File: src/rtl/elevator_pkg.sv
// Shared types, sizes and small helpers for the four-floor elevator controller.
package elevator_pkg;
  localparam int NFLOORS = 4;
  localparam int FLOOR_W = 2;
  localparam int CABIN_W = 4 * NFLOORS;

  typedef enum logic [1:0] {ST_IDLE, ST_MOVE, ST_DOOR} state_t;
  typedef enum logic [1:0] {DIR_IDLE = 2'b00, DIR_UP = 2'b01, DIR_DOWN = 2'b10} dir_t;

  function automatic logic [NFLOORS-1:0] floor_bit(input logic [FLOOR_W-1:0] f);
    return NFLOORS'(1) << f;
  endfunction

  // Lights the 4-bit column of the cabin matrix belonging to floor f.
  function automatic logic [CABIN_W-1:0] cabin_pattern(input logic [FLOOR_W-1:0] f);
    return CABIN_W'(4'hF) << {f, 2'b00};
  endfunction
endpackage

File: src/rtl/elevator_if.sv
// Call inputs, timing strobe and status outputs of the elevator controller.
interface elevator_if;
  import elevator_pkg::*;

  logic               tick;
  logic [NFLOORS-1:0] call_req;
  logic [NFLOORS-1:0] pending;
  logic [FLOOR_W-1:0] floor;
  logic [1:0]         dir;
  logic               moving;
  logic               door_open;
  logic [CABIN_W-1:0] cabin;

  modport master (output tick, call_req,
                  input  pending, floor, dir, moving, door_open, cabin);
  modport slave  (input  tick, call_req,
                  output pending, floor, dir, moving, door_open, cabin);
endinterface

File: src/rtl/elevator_timer.sv
// Tick counter: done pulses combinationally on the LIMIT-th enabled tick, then wraps to 0.
module elevator_timer #(
  parameter int LIMIT = 4
) (
  input  logic clk,
  input  logic reset,
  input  logic clear,
  input  logic enable,
  output logic done
);
  logic [3:0] count_reg;

  assign done = enable && (count_reg == 4'(LIMIT - 1));

  always_ff @(posedge clk) begin
    if (reset || clear) begin
      count_reg <= '0;
    end else if (done) begin
      count_reg <= '0;
    end else if (enable) begin
      count_reg <= count_reg + 4'd1;
    end
  end
endmodule

File: src/rtl/elevator_controller.sv
// Four-floor elevator FSM (IDLE/MOVE/DOOR) with latched calls and tick-paced travel/door timing.
module elevator_controller
  import elevator_pkg::*;
#(
  parameter int TRAVEL_TICKS = 4,
  parameter int DOOR_TICKS   = 3
) (
  input  logic       clk,
  input  logic       reset,
  elevator_if.slave  bus
);
  state_t             state_reg;
  dir_t               dir_reg;
  dir_t               start_dir;
  logic [FLOOR_W-1:0] floor_reg;
  logic [FLOOR_W-1:0] floor_step;
  logic [NFLOORS-1:0] pending_reg;
  logic [NFLOORS-1:0] req_all;
  logic [NFLOORS-1:0] above;
  logic [NFLOORS-1:0] below;
  logic [CABIN_W-1:0] cabin_reg;
  logic               moving_reg;
  logic               door_reg;
  logic               travel_done;
  logic               door_done;

  // Decisions see this cycle's calls too, so a call at the current floor opens the door in one clk.
  assign req_all = pending_reg | bus.call_req;

  for (genvar gi = 0; gi < NFLOORS; gi++) begin : g_side
    assign above[gi] = req_all[gi] && (gi > int'(floor_reg));
    assign below[gi] = req_all[gi] && (gi < int'(floor_reg));
  end

  assign floor_step = (dir_reg == DIR_DOWN) ? floor_reg - 2'd1 : floor_reg + 2'd1;

  always_comb begin
    start_dir = DIR_UP;
    if (dir_reg == DIR_UP)        start_dir = (|above) ? DIR_UP : DIR_DOWN;
    else if (dir_reg == DIR_DOWN) start_dir = (|below) ? DIR_DOWN : DIR_UP;
    else                          start_dir = (|above) ? DIR_UP : DIR_DOWN;
  end

  // Timers are held clear outside their state, so a tick on the entry edge is not counted.
  elevator_timer #(.LIMIT(TRAVEL_TICKS)) u_travel (
    .clk(clk), .reset(reset), .clear(state_reg != ST_MOVE),
    .enable(bus.tick && state_reg == ST_MOVE), .done(travel_done)
  );

  elevator_timer #(.LIMIT(DOOR_TICKS)) u_door (
    .clk(clk), .reset(reset), .clear(state_reg != ST_DOOR),
    .enable(bus.tick && state_reg == ST_DOOR), .done(door_done)
  );

  always_ff @(posedge clk) begin
    if (reset) begin
      state_reg   <= ST_IDLE;
      floor_reg   <= '0;
      dir_reg     <= DIR_IDLE;
      pending_reg <= '0;
      moving_reg  <= 1'b0;
      door_reg    <= 1'b0;
      cabin_reg   <= cabin_pattern('0);
    end else begin
      pending_reg <= req_all;
      case (state_reg)
        ST_IDLE: begin
          if (req_all[floor_reg]) begin
            state_reg   <= ST_DOOR;
            door_reg    <= 1'b1;
            pending_reg <= req_all & ~floor_bit(floor_reg);
          end else if (req_all == '0) begin
            dir_reg <= DIR_IDLE;
          end else begin
            state_reg  <= ST_MOVE;
            moving_reg <= 1'b1;
            dir_reg    <= start_dir;
          end
        end
        ST_MOVE: begin
          if (travel_done) begin
            floor_reg <= floor_step;
            cabin_reg <= cabin_pattern(floor_step);
            if (req_all[floor_step]) begin
              state_reg   <= ST_DOOR;
              moving_reg  <= 1'b0;
              door_reg    <= 1'b1;
              pending_reg <= req_all & ~floor_bit(floor_step);
            end
          end
        end
        ST_DOOR: begin
          pending_reg <= req_all & ~floor_bit(floor_reg);
          if (door_done) begin
            state_reg <= ST_IDLE;
            door_reg  <= 1'b0;
          end
        end
        default: state_reg <= ST_IDLE;
      endcase
    end
  end

  // A target is always pending ahead while moving, so stepping past the end floors must never happen.
  no_wrap: assert property (@(posedge clk) disable iff (reset)
    !(travel_done && ((dir_reg == DIR_UP && floor_reg == 2'd3) ||
                      (dir_reg == DIR_DOWN && floor_reg == 2'd0))));

  assign bus.pending   = pending_reg;
  assign bus.floor     = floor_reg;
  assign bus.dir       = dir_reg;
  assign bus.moving    = moving_reg;
  assign bus.door_open = door_reg;
  assign bus.cabin     = cabin_reg;
endmodule

File: src/flat_wrapper.sv
// flat-port wrapper written by rule: the top's interface ports become plain ports
module elevator_controller_flat import elevator_pkg::*;
#(
  parameter int TRAVEL_TICKS = 4,
  parameter int DOOR_TICKS   = 3
)
  (clk, reset, bus_tick, bus_call_req, bus_pending, bus_floor, bus_dir, bus_moving, bus_door_open, bus_cabin);
  elevator_if bus_i ();
  input  logic clk;
  input  logic reset;
  input wire logic [$bits(bus_i.tick)-1:0] bus_tick;
  input wire logic [$bits(bus_i.call_req)-1:0] bus_call_req;
  output wire logic [$bits(bus_i.pending)-1:0] bus_pending;
  output wire logic [$bits(bus_i.floor)-1:0] bus_floor;
  output wire logic [$bits(bus_i.dir)-1:0] bus_dir;
  output wire logic [$bits(bus_i.moving)-1:0] bus_moving;
  output wire logic [$bits(bus_i.door_open)-1:0] bus_door_open;
  output wire logic [$bits(bus_i.cabin)-1:0] bus_cabin;
  assign bus_i.tick = bus_tick;
  assign bus_i.call_req = bus_call_req;
  assign bus_pending = bus_i.pending;
  assign bus_floor = bus_i.floor;
  assign bus_dir = bus_i.dir;
  assign bus_moving = bus_i.moving;
  assign bus_door_open = bus_i.door_open;
  assign bus_cabin = bus_i.cabin;
  elevator_controller #(.TRAVEL_TICKS(TRAVEL_TICKS), .DOOR_TICKS(DOOR_TICKS)) u_core (.clk(clk), .reset(reset), .bus(bus_i));
endmodule
File: config.mk
export PLATFORM = asap7
export DESIGN_NAME = elevator_controller_flat
export DESIGN_NICKNAME = d
export VERILOG_FILES = /design/src/rtl/elevator_pkg.sv /design/src/rtl/elevator_if.sv /design/src/rtl/elevator_timer.sv /design/src/rtl/elevator_controller.sv /design/src/flat_wrapper.sv
export SDC_FILE = /design/constraint.sdc
export NUM_CORES = 1
export LEC_CHECK = 0
export ABC_CLOCK_PERIOD_IN_PS = 337
export BUFFER_PORTS_ARGS = -buffer_cell BUFx2_ASAP7_75t_R
export CAP_MARGIN = 20
export CORE_MARGIN = 1.5
export CORE_UTILIZATION = 45
export CORNER = TC
export DETAILED_ROUTE_END_ITERATION = 10
export GPL_TIMING_DRIVEN = 0
export PLACE_DENSITY = 0.72
export SETUP_SLACK_MARGIN = 10.0
export SYNTH_ARGS = -nofsm -noshare
export SYNTH_HDL_FRONTEND = slang
export SYNTH_SLANG_ARGS = --single-unit
File: constraint.sdc
# times in ps, capacitances in fF
create_clock -name clk -period 337 [get_ports clk]
set_input_delay 0 -clock clk [delete_from_list [all_inputs] [get_ports clk]]
set_output_delay 0 -clock clk [all_outputs]
set_load 2 [all_outputs]
==> flow_summary.yaml, run 1 <==
timing:
  hold_slack_ps: 3.45
  fin_crit_sh_pct: 83.8
  relSlewSlack_pct: 81.0
  finalSetupViolCount: 0
  fmax_mhz: 3540
  rsz0062_at_grt: "false"
  slew_violations: 0
  hold_viol_final: 0
  fin_ws_ps: 54.5
  final.setup.tns_ps: 0
  fin_crit_ps: 282
  tightest_slew_ps: 60.9
  fin_skew_ps: 5.81
place:
  postPlaceCellArea_um2: 24.8
  hpwl_um: 327
  portBuffers: 31
  routabilityCongestion: 0.485
  dp.cells: 260
  place_ws_ps: 57.3
route:
  drc_errors: 0
  vias: 1603
  topRoutingLayerUsed: "M5"
  dr_wl_m3_um: 199
  postRouteAntennaNets: 0
  wl_m4_um: 36
  via_per_inst: 5.89
  drt_iter0_drc: 41
  wirelength_um: 422
  wl_per_cell_um: 1.55
  m2_length_um: 177
  first_pass_iters: 3
synth:
  synth.distinct_cells: 33
  syn_area_um2: 21.2
  ys_ff_latch: 24
  synth-warning-count: 1
  synth_cells: 181
  synth_fp_nets: 188
  yosysSeqAreaShare_pct: 33.0
  avgSynthCellArea_um2: 0.117
die:
  rows: 24
  die_y_um: 9.86
  die_w_um: 9.86
  design.die.area_um2: 97.2
  num_io_pins: 33
  start_util_pct: 48.0
  core_area_um2: 44.1
pwr:
  pwr-share-comb_pct: 39.8
  power_uw: 242
  p_sw_share_pct: 35.4
  p_clk_share_pct: 15.3
  internal_power_uw: 156
  p_per_area_nw_per_um2: 9400
  seqPwrFrac_pct: 45.0
  switchingPower_uw: 85.6
  p_leak_nw: 25.0
  ir_worst_vdd_mv: 2.60
setup_path:
  cp.required_ps: 376
  criticalPathCategory: "register to register"
  worst-r2r-cell-count: 7
  crit_path_end: "u_core.bus.dir[0]"
  cp-end-kind: "register"
  rr_endpoint: "u_core.bus.dir[0]"
  critical_path_arrival_ps: 322
  start_kind: "register"
  crit_path_max_fanout: 10
  regToRegStartpoint: "u_core.state_reg[0]"
  rrSetupSlack_ps: 55
  startpoint: "u_core.state_reg[0]"
grt:
  grt_pass1_wl_um: 677
  grt.total_usage_pct: 5.29
  grt_max_degree: 15
  grt_pass1_vias: 1485
  grt-ovfl-total: 0
cts:
  numCtsBuffers: 3
  cts_tree: "built"
  cts_sinks: 24
  clock_path_buffers: 2
  ctsHoldBuffers: 8
  cts_root_buffer: "BUFx2"
  cts_setup_buffers: 0
  h-tree-depth: 1
  clk_latency_ps: 51
  cts.clk_slew.worst_paths_ps: 43
  cts_resized: 0
finish:
  multi_input_area_um2: 11.6
  fin_nets: 232
  final_area_um2: 25.7
  drive_above_1_share_pct: 49.6
  finalNonFillerCells: 272
  num-fill-cells: 260
  layout_common_cells: "BUFx2, DFFHQNx1, INVx1, AND3x1, OA21x2"
  seq_area_um2: 7.00
  diodes: 0
  final_common_cell: "BUFx2"
  final_util_pct: 58.3
  synthToLayoutAreaGrowth_pct: 21.4
flow_run:
  drv_cap: 0
status:
  status: "complete, no violations"
min_path:
  holdCritPathClass: "input port to register"
-- cells in the mapped netlist --
cell type	number	share of area [%]
BUFx3	1	0.41
OR5x1	1	0.55
AND2x2	11	4.5
AOI21x1	2	1.1
NAND3x1	3	2.3
AO211x2	1	1.1
AO21x1	7	2.9
INVx2	5	1.4
INVx3	1	0.34
INVx4	1	0.41
AND4x1	3	1.4
NAND2x1	10	4.1
AO221x2	1	0.76
XOR2x2	2	1.5
DFFHQNx1	24	33
OR4x1	2	0.96
AND3x1	17	7.0
OAI21x1	1	0.55
AND2x4	1	0.69
OR3x1	12	5.0
AO221x1	1	0.69
AO32x1	3	1.7
OAI22x1	1	0.69
INVx1	19	3.9
NAND2x2	1	0.69
NOR2x1	6	2.5
BUFx2	16	5.5
OA211x2	4	2.2
NOR3x1	1	0.76
XNOR2x2	2	1.5
OR2x2	4	1.7
OA21x2	16	7.7
AO21x2	1	0.48
-- power by group through the flow --
stage	Sequential [mW]	Clock, mW	Combinational [mW]
global placement	0.113	0	0.0946
detailed placement	0.113	0	0.0949
finish	0.109	0.0369	0.0961
CTS	0.109	0.0379	0.0965
global route	0.109	0.0393	0.101
floorplan	0.112	0	0.0796
-- worst min-delay path by stage --
stage / startpoint / endpoint / slack, ps / cells after the start
5_1_grt: bus_call_req[0] / u_core.bus.pending[0] / 2 / 4
2_1_floorplan: bus_tick / u_core.u_travel.count_reg[1] / 22 / 2
3_5_place_dp: reset / u_core.bus.moving / 29 / 2
6_report: bus_call_req[3] / u_core.bus.pending[3] / 3 / 4
4_1_cts: bus_call_req[3] / u_core.bus.pending[3] / 2 / 4
3_3_place_gp: reset / u_core.bus.moving / 29 / 2
-- cell type report --
class / count / area share (%)
Multi-Input combinational cell: 114 / 45.3
Sequential cell: 24 / 27.2
Timing Repair Buffer: 39 / 11.1
Tap cell: 48 / 5.44
Inverter: 26 / 4.99
Buffer: 17 / 4.88
Clock buffer: 3 / 0.850
Clock inverter: 1 / 0.283
-- critical path, stage by stage, from the launching register on --
cell	delay [ps]
DFFHQNx1	73
INVx2	30
NAND2x1	32
AO21x1	35
AND3x1	30
OA21x2	23
AO32x1	26
AND2x4	20
-- kinds of logic after synthesis --
group | Yosys count | share of synthesized area, %
and+or+nand+nor | 72 | 32.1
buffers and inverters | 43 | 12.0
AOI/OAI and AO/OA | 38 | 19.8
DFF | 24 | 33.0
xor gates and xnor gates | 4 | 3.03
-- per-layer routing --
metal | track usage (%) | up-vias
M2 | 12.0 | 835
M7 | 0 | -
M5 | 1.11 | 0
M3 | 10.1 | 69
M6 | 0 | 0
M1 | - | 685
M4 | 2.40 | 14
Power figures use the tool's default switching activity.
==> run 2: changes to the inputs <==
ABC_AREA = 1   (was unset)
ABC_CLOCK_PERIOD_IN_PS = 295   (was 337)
PLACE_DENSITY = 0.71   (was 0.72)
clock period = 295 ps   (was 337 ps; I/O delays follow)
==> run 2 against run 1 <==
Against the previous run: synthesized cell count grew 15%; clock skew is 0.40 ps lower; clock power up 18%; fmax grew 4.5%; via count up 4.7%; sequential share of layout area decreased by 3.0 points; critical path type unchanged.
==> flow_summary.yaml, run 2 <==
cts:
  clock_path_buffers: 2
  cts_setup_buffers: 0
  numCtsBuffers: 3
  cts_root_buffer: "BUFx2"
  cts.clk_slew.worst_paths_ps: 43
  cts_tree: "built"
  clk_latency_ps: 51
  cts_sinks: 24
  h-tree-depth: 1
place:
  portBuffers: 31
  hpwl_um: 339
  postPlaceCellArea_um2: 27.9
  routabilityCongestion: 0.487
setup_path:
  criticalPathCategory: "register to register"
  rr_endpoint: "u_core.u_door.count_reg[3]"
  critical_path_arrival_ps: 312
  crit_family: "simple AND/OR/NAND/NOR gates"
  start_kind: "register"
  cp.required_ps: 336
  cp_slowest_cell: "DFFHQNx1"
  cpPeakStageDelay_ps: 79
  rrSetupSlack_ps: 25
  cp-end-kind: "register"
  crit_path_max_fanout: 5
  crit_chain: "INVx2, AND3x1, AND3x1, INVx1, OR2x2, XOR2x2, AND2x2"
  critPathBufInv: 2
  regToRegStartpoint: "u_core.state_reg[1]"
  worst-r2r-cell-count: 7
  crit_top_cell: "AND3x1"
die:
  start_util_pct: 47.1
  design.die.area_um2: 107
  num_io_pins: 33
  core_area_um2: 51.2
  die_y_um: 10.3
  rows: 26
  die_w_um: 10.3
timing:
  rsz0062_at_grt: "false"
  final.setup.tns_ps: 0
  hold_slack_ps: 2.07
  finalSetupViolCount: 0
  fin_skew_ps: 5.41
  tightest_slew_ps: 55.9
  fmax_mhz: 3700
  hold_viol_final: 0
  fin_crit_ps: 270
  slew_violations: 0
  relSlewSlack_pct: 82.5
  fin_crit_sh_pct: 91.7
finish:
  fin_nets: 262
  layout_common_cells: "BUFx2, NAND2x1, INVx1, DFFHQNx1, NOR2x1"
  final_area_um2: 28.9
  final_common_cell: "BUFx2"
  drive_above_1_share_pct: 39.0
  final_util_pct: 56.5
  diodes: 0
  synthToLayoutAreaGrowth_pct: 19.9
synth:
  syn_area_um2: 24.1
  synth-warning-count: 1
  synthTopCellsByArea: "DFFHQNx1, NAND2x1, NOR2x1, AOI21x1, INVx1"
  synth_cells: 209
  synthArstFlopShare_pct: 0
  yosys.area.top_type_share_pct: 29.0
  ys_top_cells_by_count: "NAND2x1, INVx1, DFFHQNx1"
  synth.most_common_cell: "NAND2x1"
  yosysSeqAreaShare_pct: 29.0
  avgSynthCellArea_um2: 0.115
  synth_fp_nets: 216
  ys_ff_latch: 24
  synth.distinct_cells: 30
  synthFlopType: "DFFHQNx1"
  synth_top_cell_by_area: "DFFHQNx1"
grt:
  grt-ovfl-total: 0
  grt.total_usage_pct: 4.78
  grt_pass1_wl_um: 697
  global_route.usage.m2_pct: 10.9
  grt_max_degree: 15
  grt_use_m3_pct: 9.64
  grt_util_m4_pct: 1.45
  grt_pass1_vias: 1595
  top_usage_layer: "M2"
route:
  vias: 1679
  postRouteAntennaNets: 0
  wirelength_um: 406
  first_pass_iters: 2
  via_per_inst: 5.49
  drc_errors: 0
  wl_per_cell_um: 1.33
  drt_iter0_drc: 25
flow_run:
  drv_cap: 0
pwr:
  ir_worst_vdd_mv: 2.49
  p_leak_nw: 27.4
  p_per_area_nw_per_um2: 9730
min_path:
  hold_end: "u_core.u_door.count_reg[0]"
  min_delay_path_depth: 4
  holdCritPathClass: "input port to register"
  min_from: "bus_tick"
status:
  status: "complete, no violations"
## run 2: changes by cell type in the layout (fill, tap and decap cells not counted), moves of 4 or more
cell and change:
OR3x1 -11, OAI21x1 +4, NOR2x1 +16, INVx1 +7, NOR2x2 +5, AND2x2 -9, AND3x1 -9, AOI21x1 +12
OA21x2 -9, NAND2x1 +27
## run 2: logic make-up (layout without fill, tap and decap cells)
kind of cell / count (synthesis) / count (layout) / share of synthesized area, %
and+or+nand+nor: 89 / 89 / 35.9
DFF: 24 / 24 / 29.0
xor gates and xnor gates: 4 / 4 / 2.66
buffers and inverters: 54 / 99 / 14.1
AOI/OAI and AO/OA: 38 / 38 / 18.3
## run 2: worst register-to-register path: cells and delay by family, from the launching register on
family | cells | stage delay (ps)
flops | 1 | 79
simple gates | 4 | 115
xor+xnor | 1 | 32
buf+inv | 2 | 37
## run 2: what timing repair did
action / 4_1_cts / 5_1_grt
endpoints found under the hold margin: 16 / 0
endpoints found under the setup margin: 0 / 0
hold buffers: 10 / 0
resized for setup: 0 / 0
## run 2: power breakdown
part	internal (mW)	switching, mW	total, mW
Sequential	0.113	0.00777	0.121
Combinational	0.0447	0.0724	0.117
Clock	0.0121	0.0313	0.0434
## run 2: cell type report
| cell class | instances | area (µm²) |
|---|---|---|
| Tap cell | 52 | 1.52 |
| Clock buffer | 3 | 0.219 |
| Fill cell | 309 | 22.3 |
| Buffer | 17 | 1.55 |
| Timing Repair Buffer | 41 | 2.99 |
| Sequential cell | 24 | 7.00 |
| Multi-Input combinational cell | 131 | 13.7 |
| Clock inverter | 1 | 0.0729 |
| Inverter | 37 | 1.87 |
## run 2: per-layer routing
layer	part of all wire, %	wire length (µm)
M2	44	178
M3	47	192
M4	6.4	26
M5	2.5	10
M6	0	0
M7	0	0
## run 2: worst max path at each step
stage	startpoint	endpoint	depth (start not counted)
2_1_floorplan	u_core.state_reg[1]	u_core.u_door.count_reg[3]	7
3_3_place_gp	u_core.state_reg[1]	u_core.u_door.count_reg[3]	7
3_5_place_dp	u_core.state_reg[1]	u_core.u_door.count_reg[3]	7
4_1_cts	u_core.state_reg[1]	u_core.u_door.count_reg[3]	7
5_1_grt	u_core.state_reg[1]	u_core.u_door.count_reg[3]	7
6_report	u_core.state_reg[1]	u_core.u_door.count_reg[3]	7
## run 2: through the flow
step / cells / power (mW) / worst slack, ps
after floorplan: 209 / 0.223 / 41.9
after global placement: 292 / 0.241 / 30.0
after detailed placement: 292 / 0.241 / 29.2
after CTS: 306 / 0.283 / 24.1
after global routing: 306 / 0.291 / 14.8
final: 306 / 0.281 / 24.6
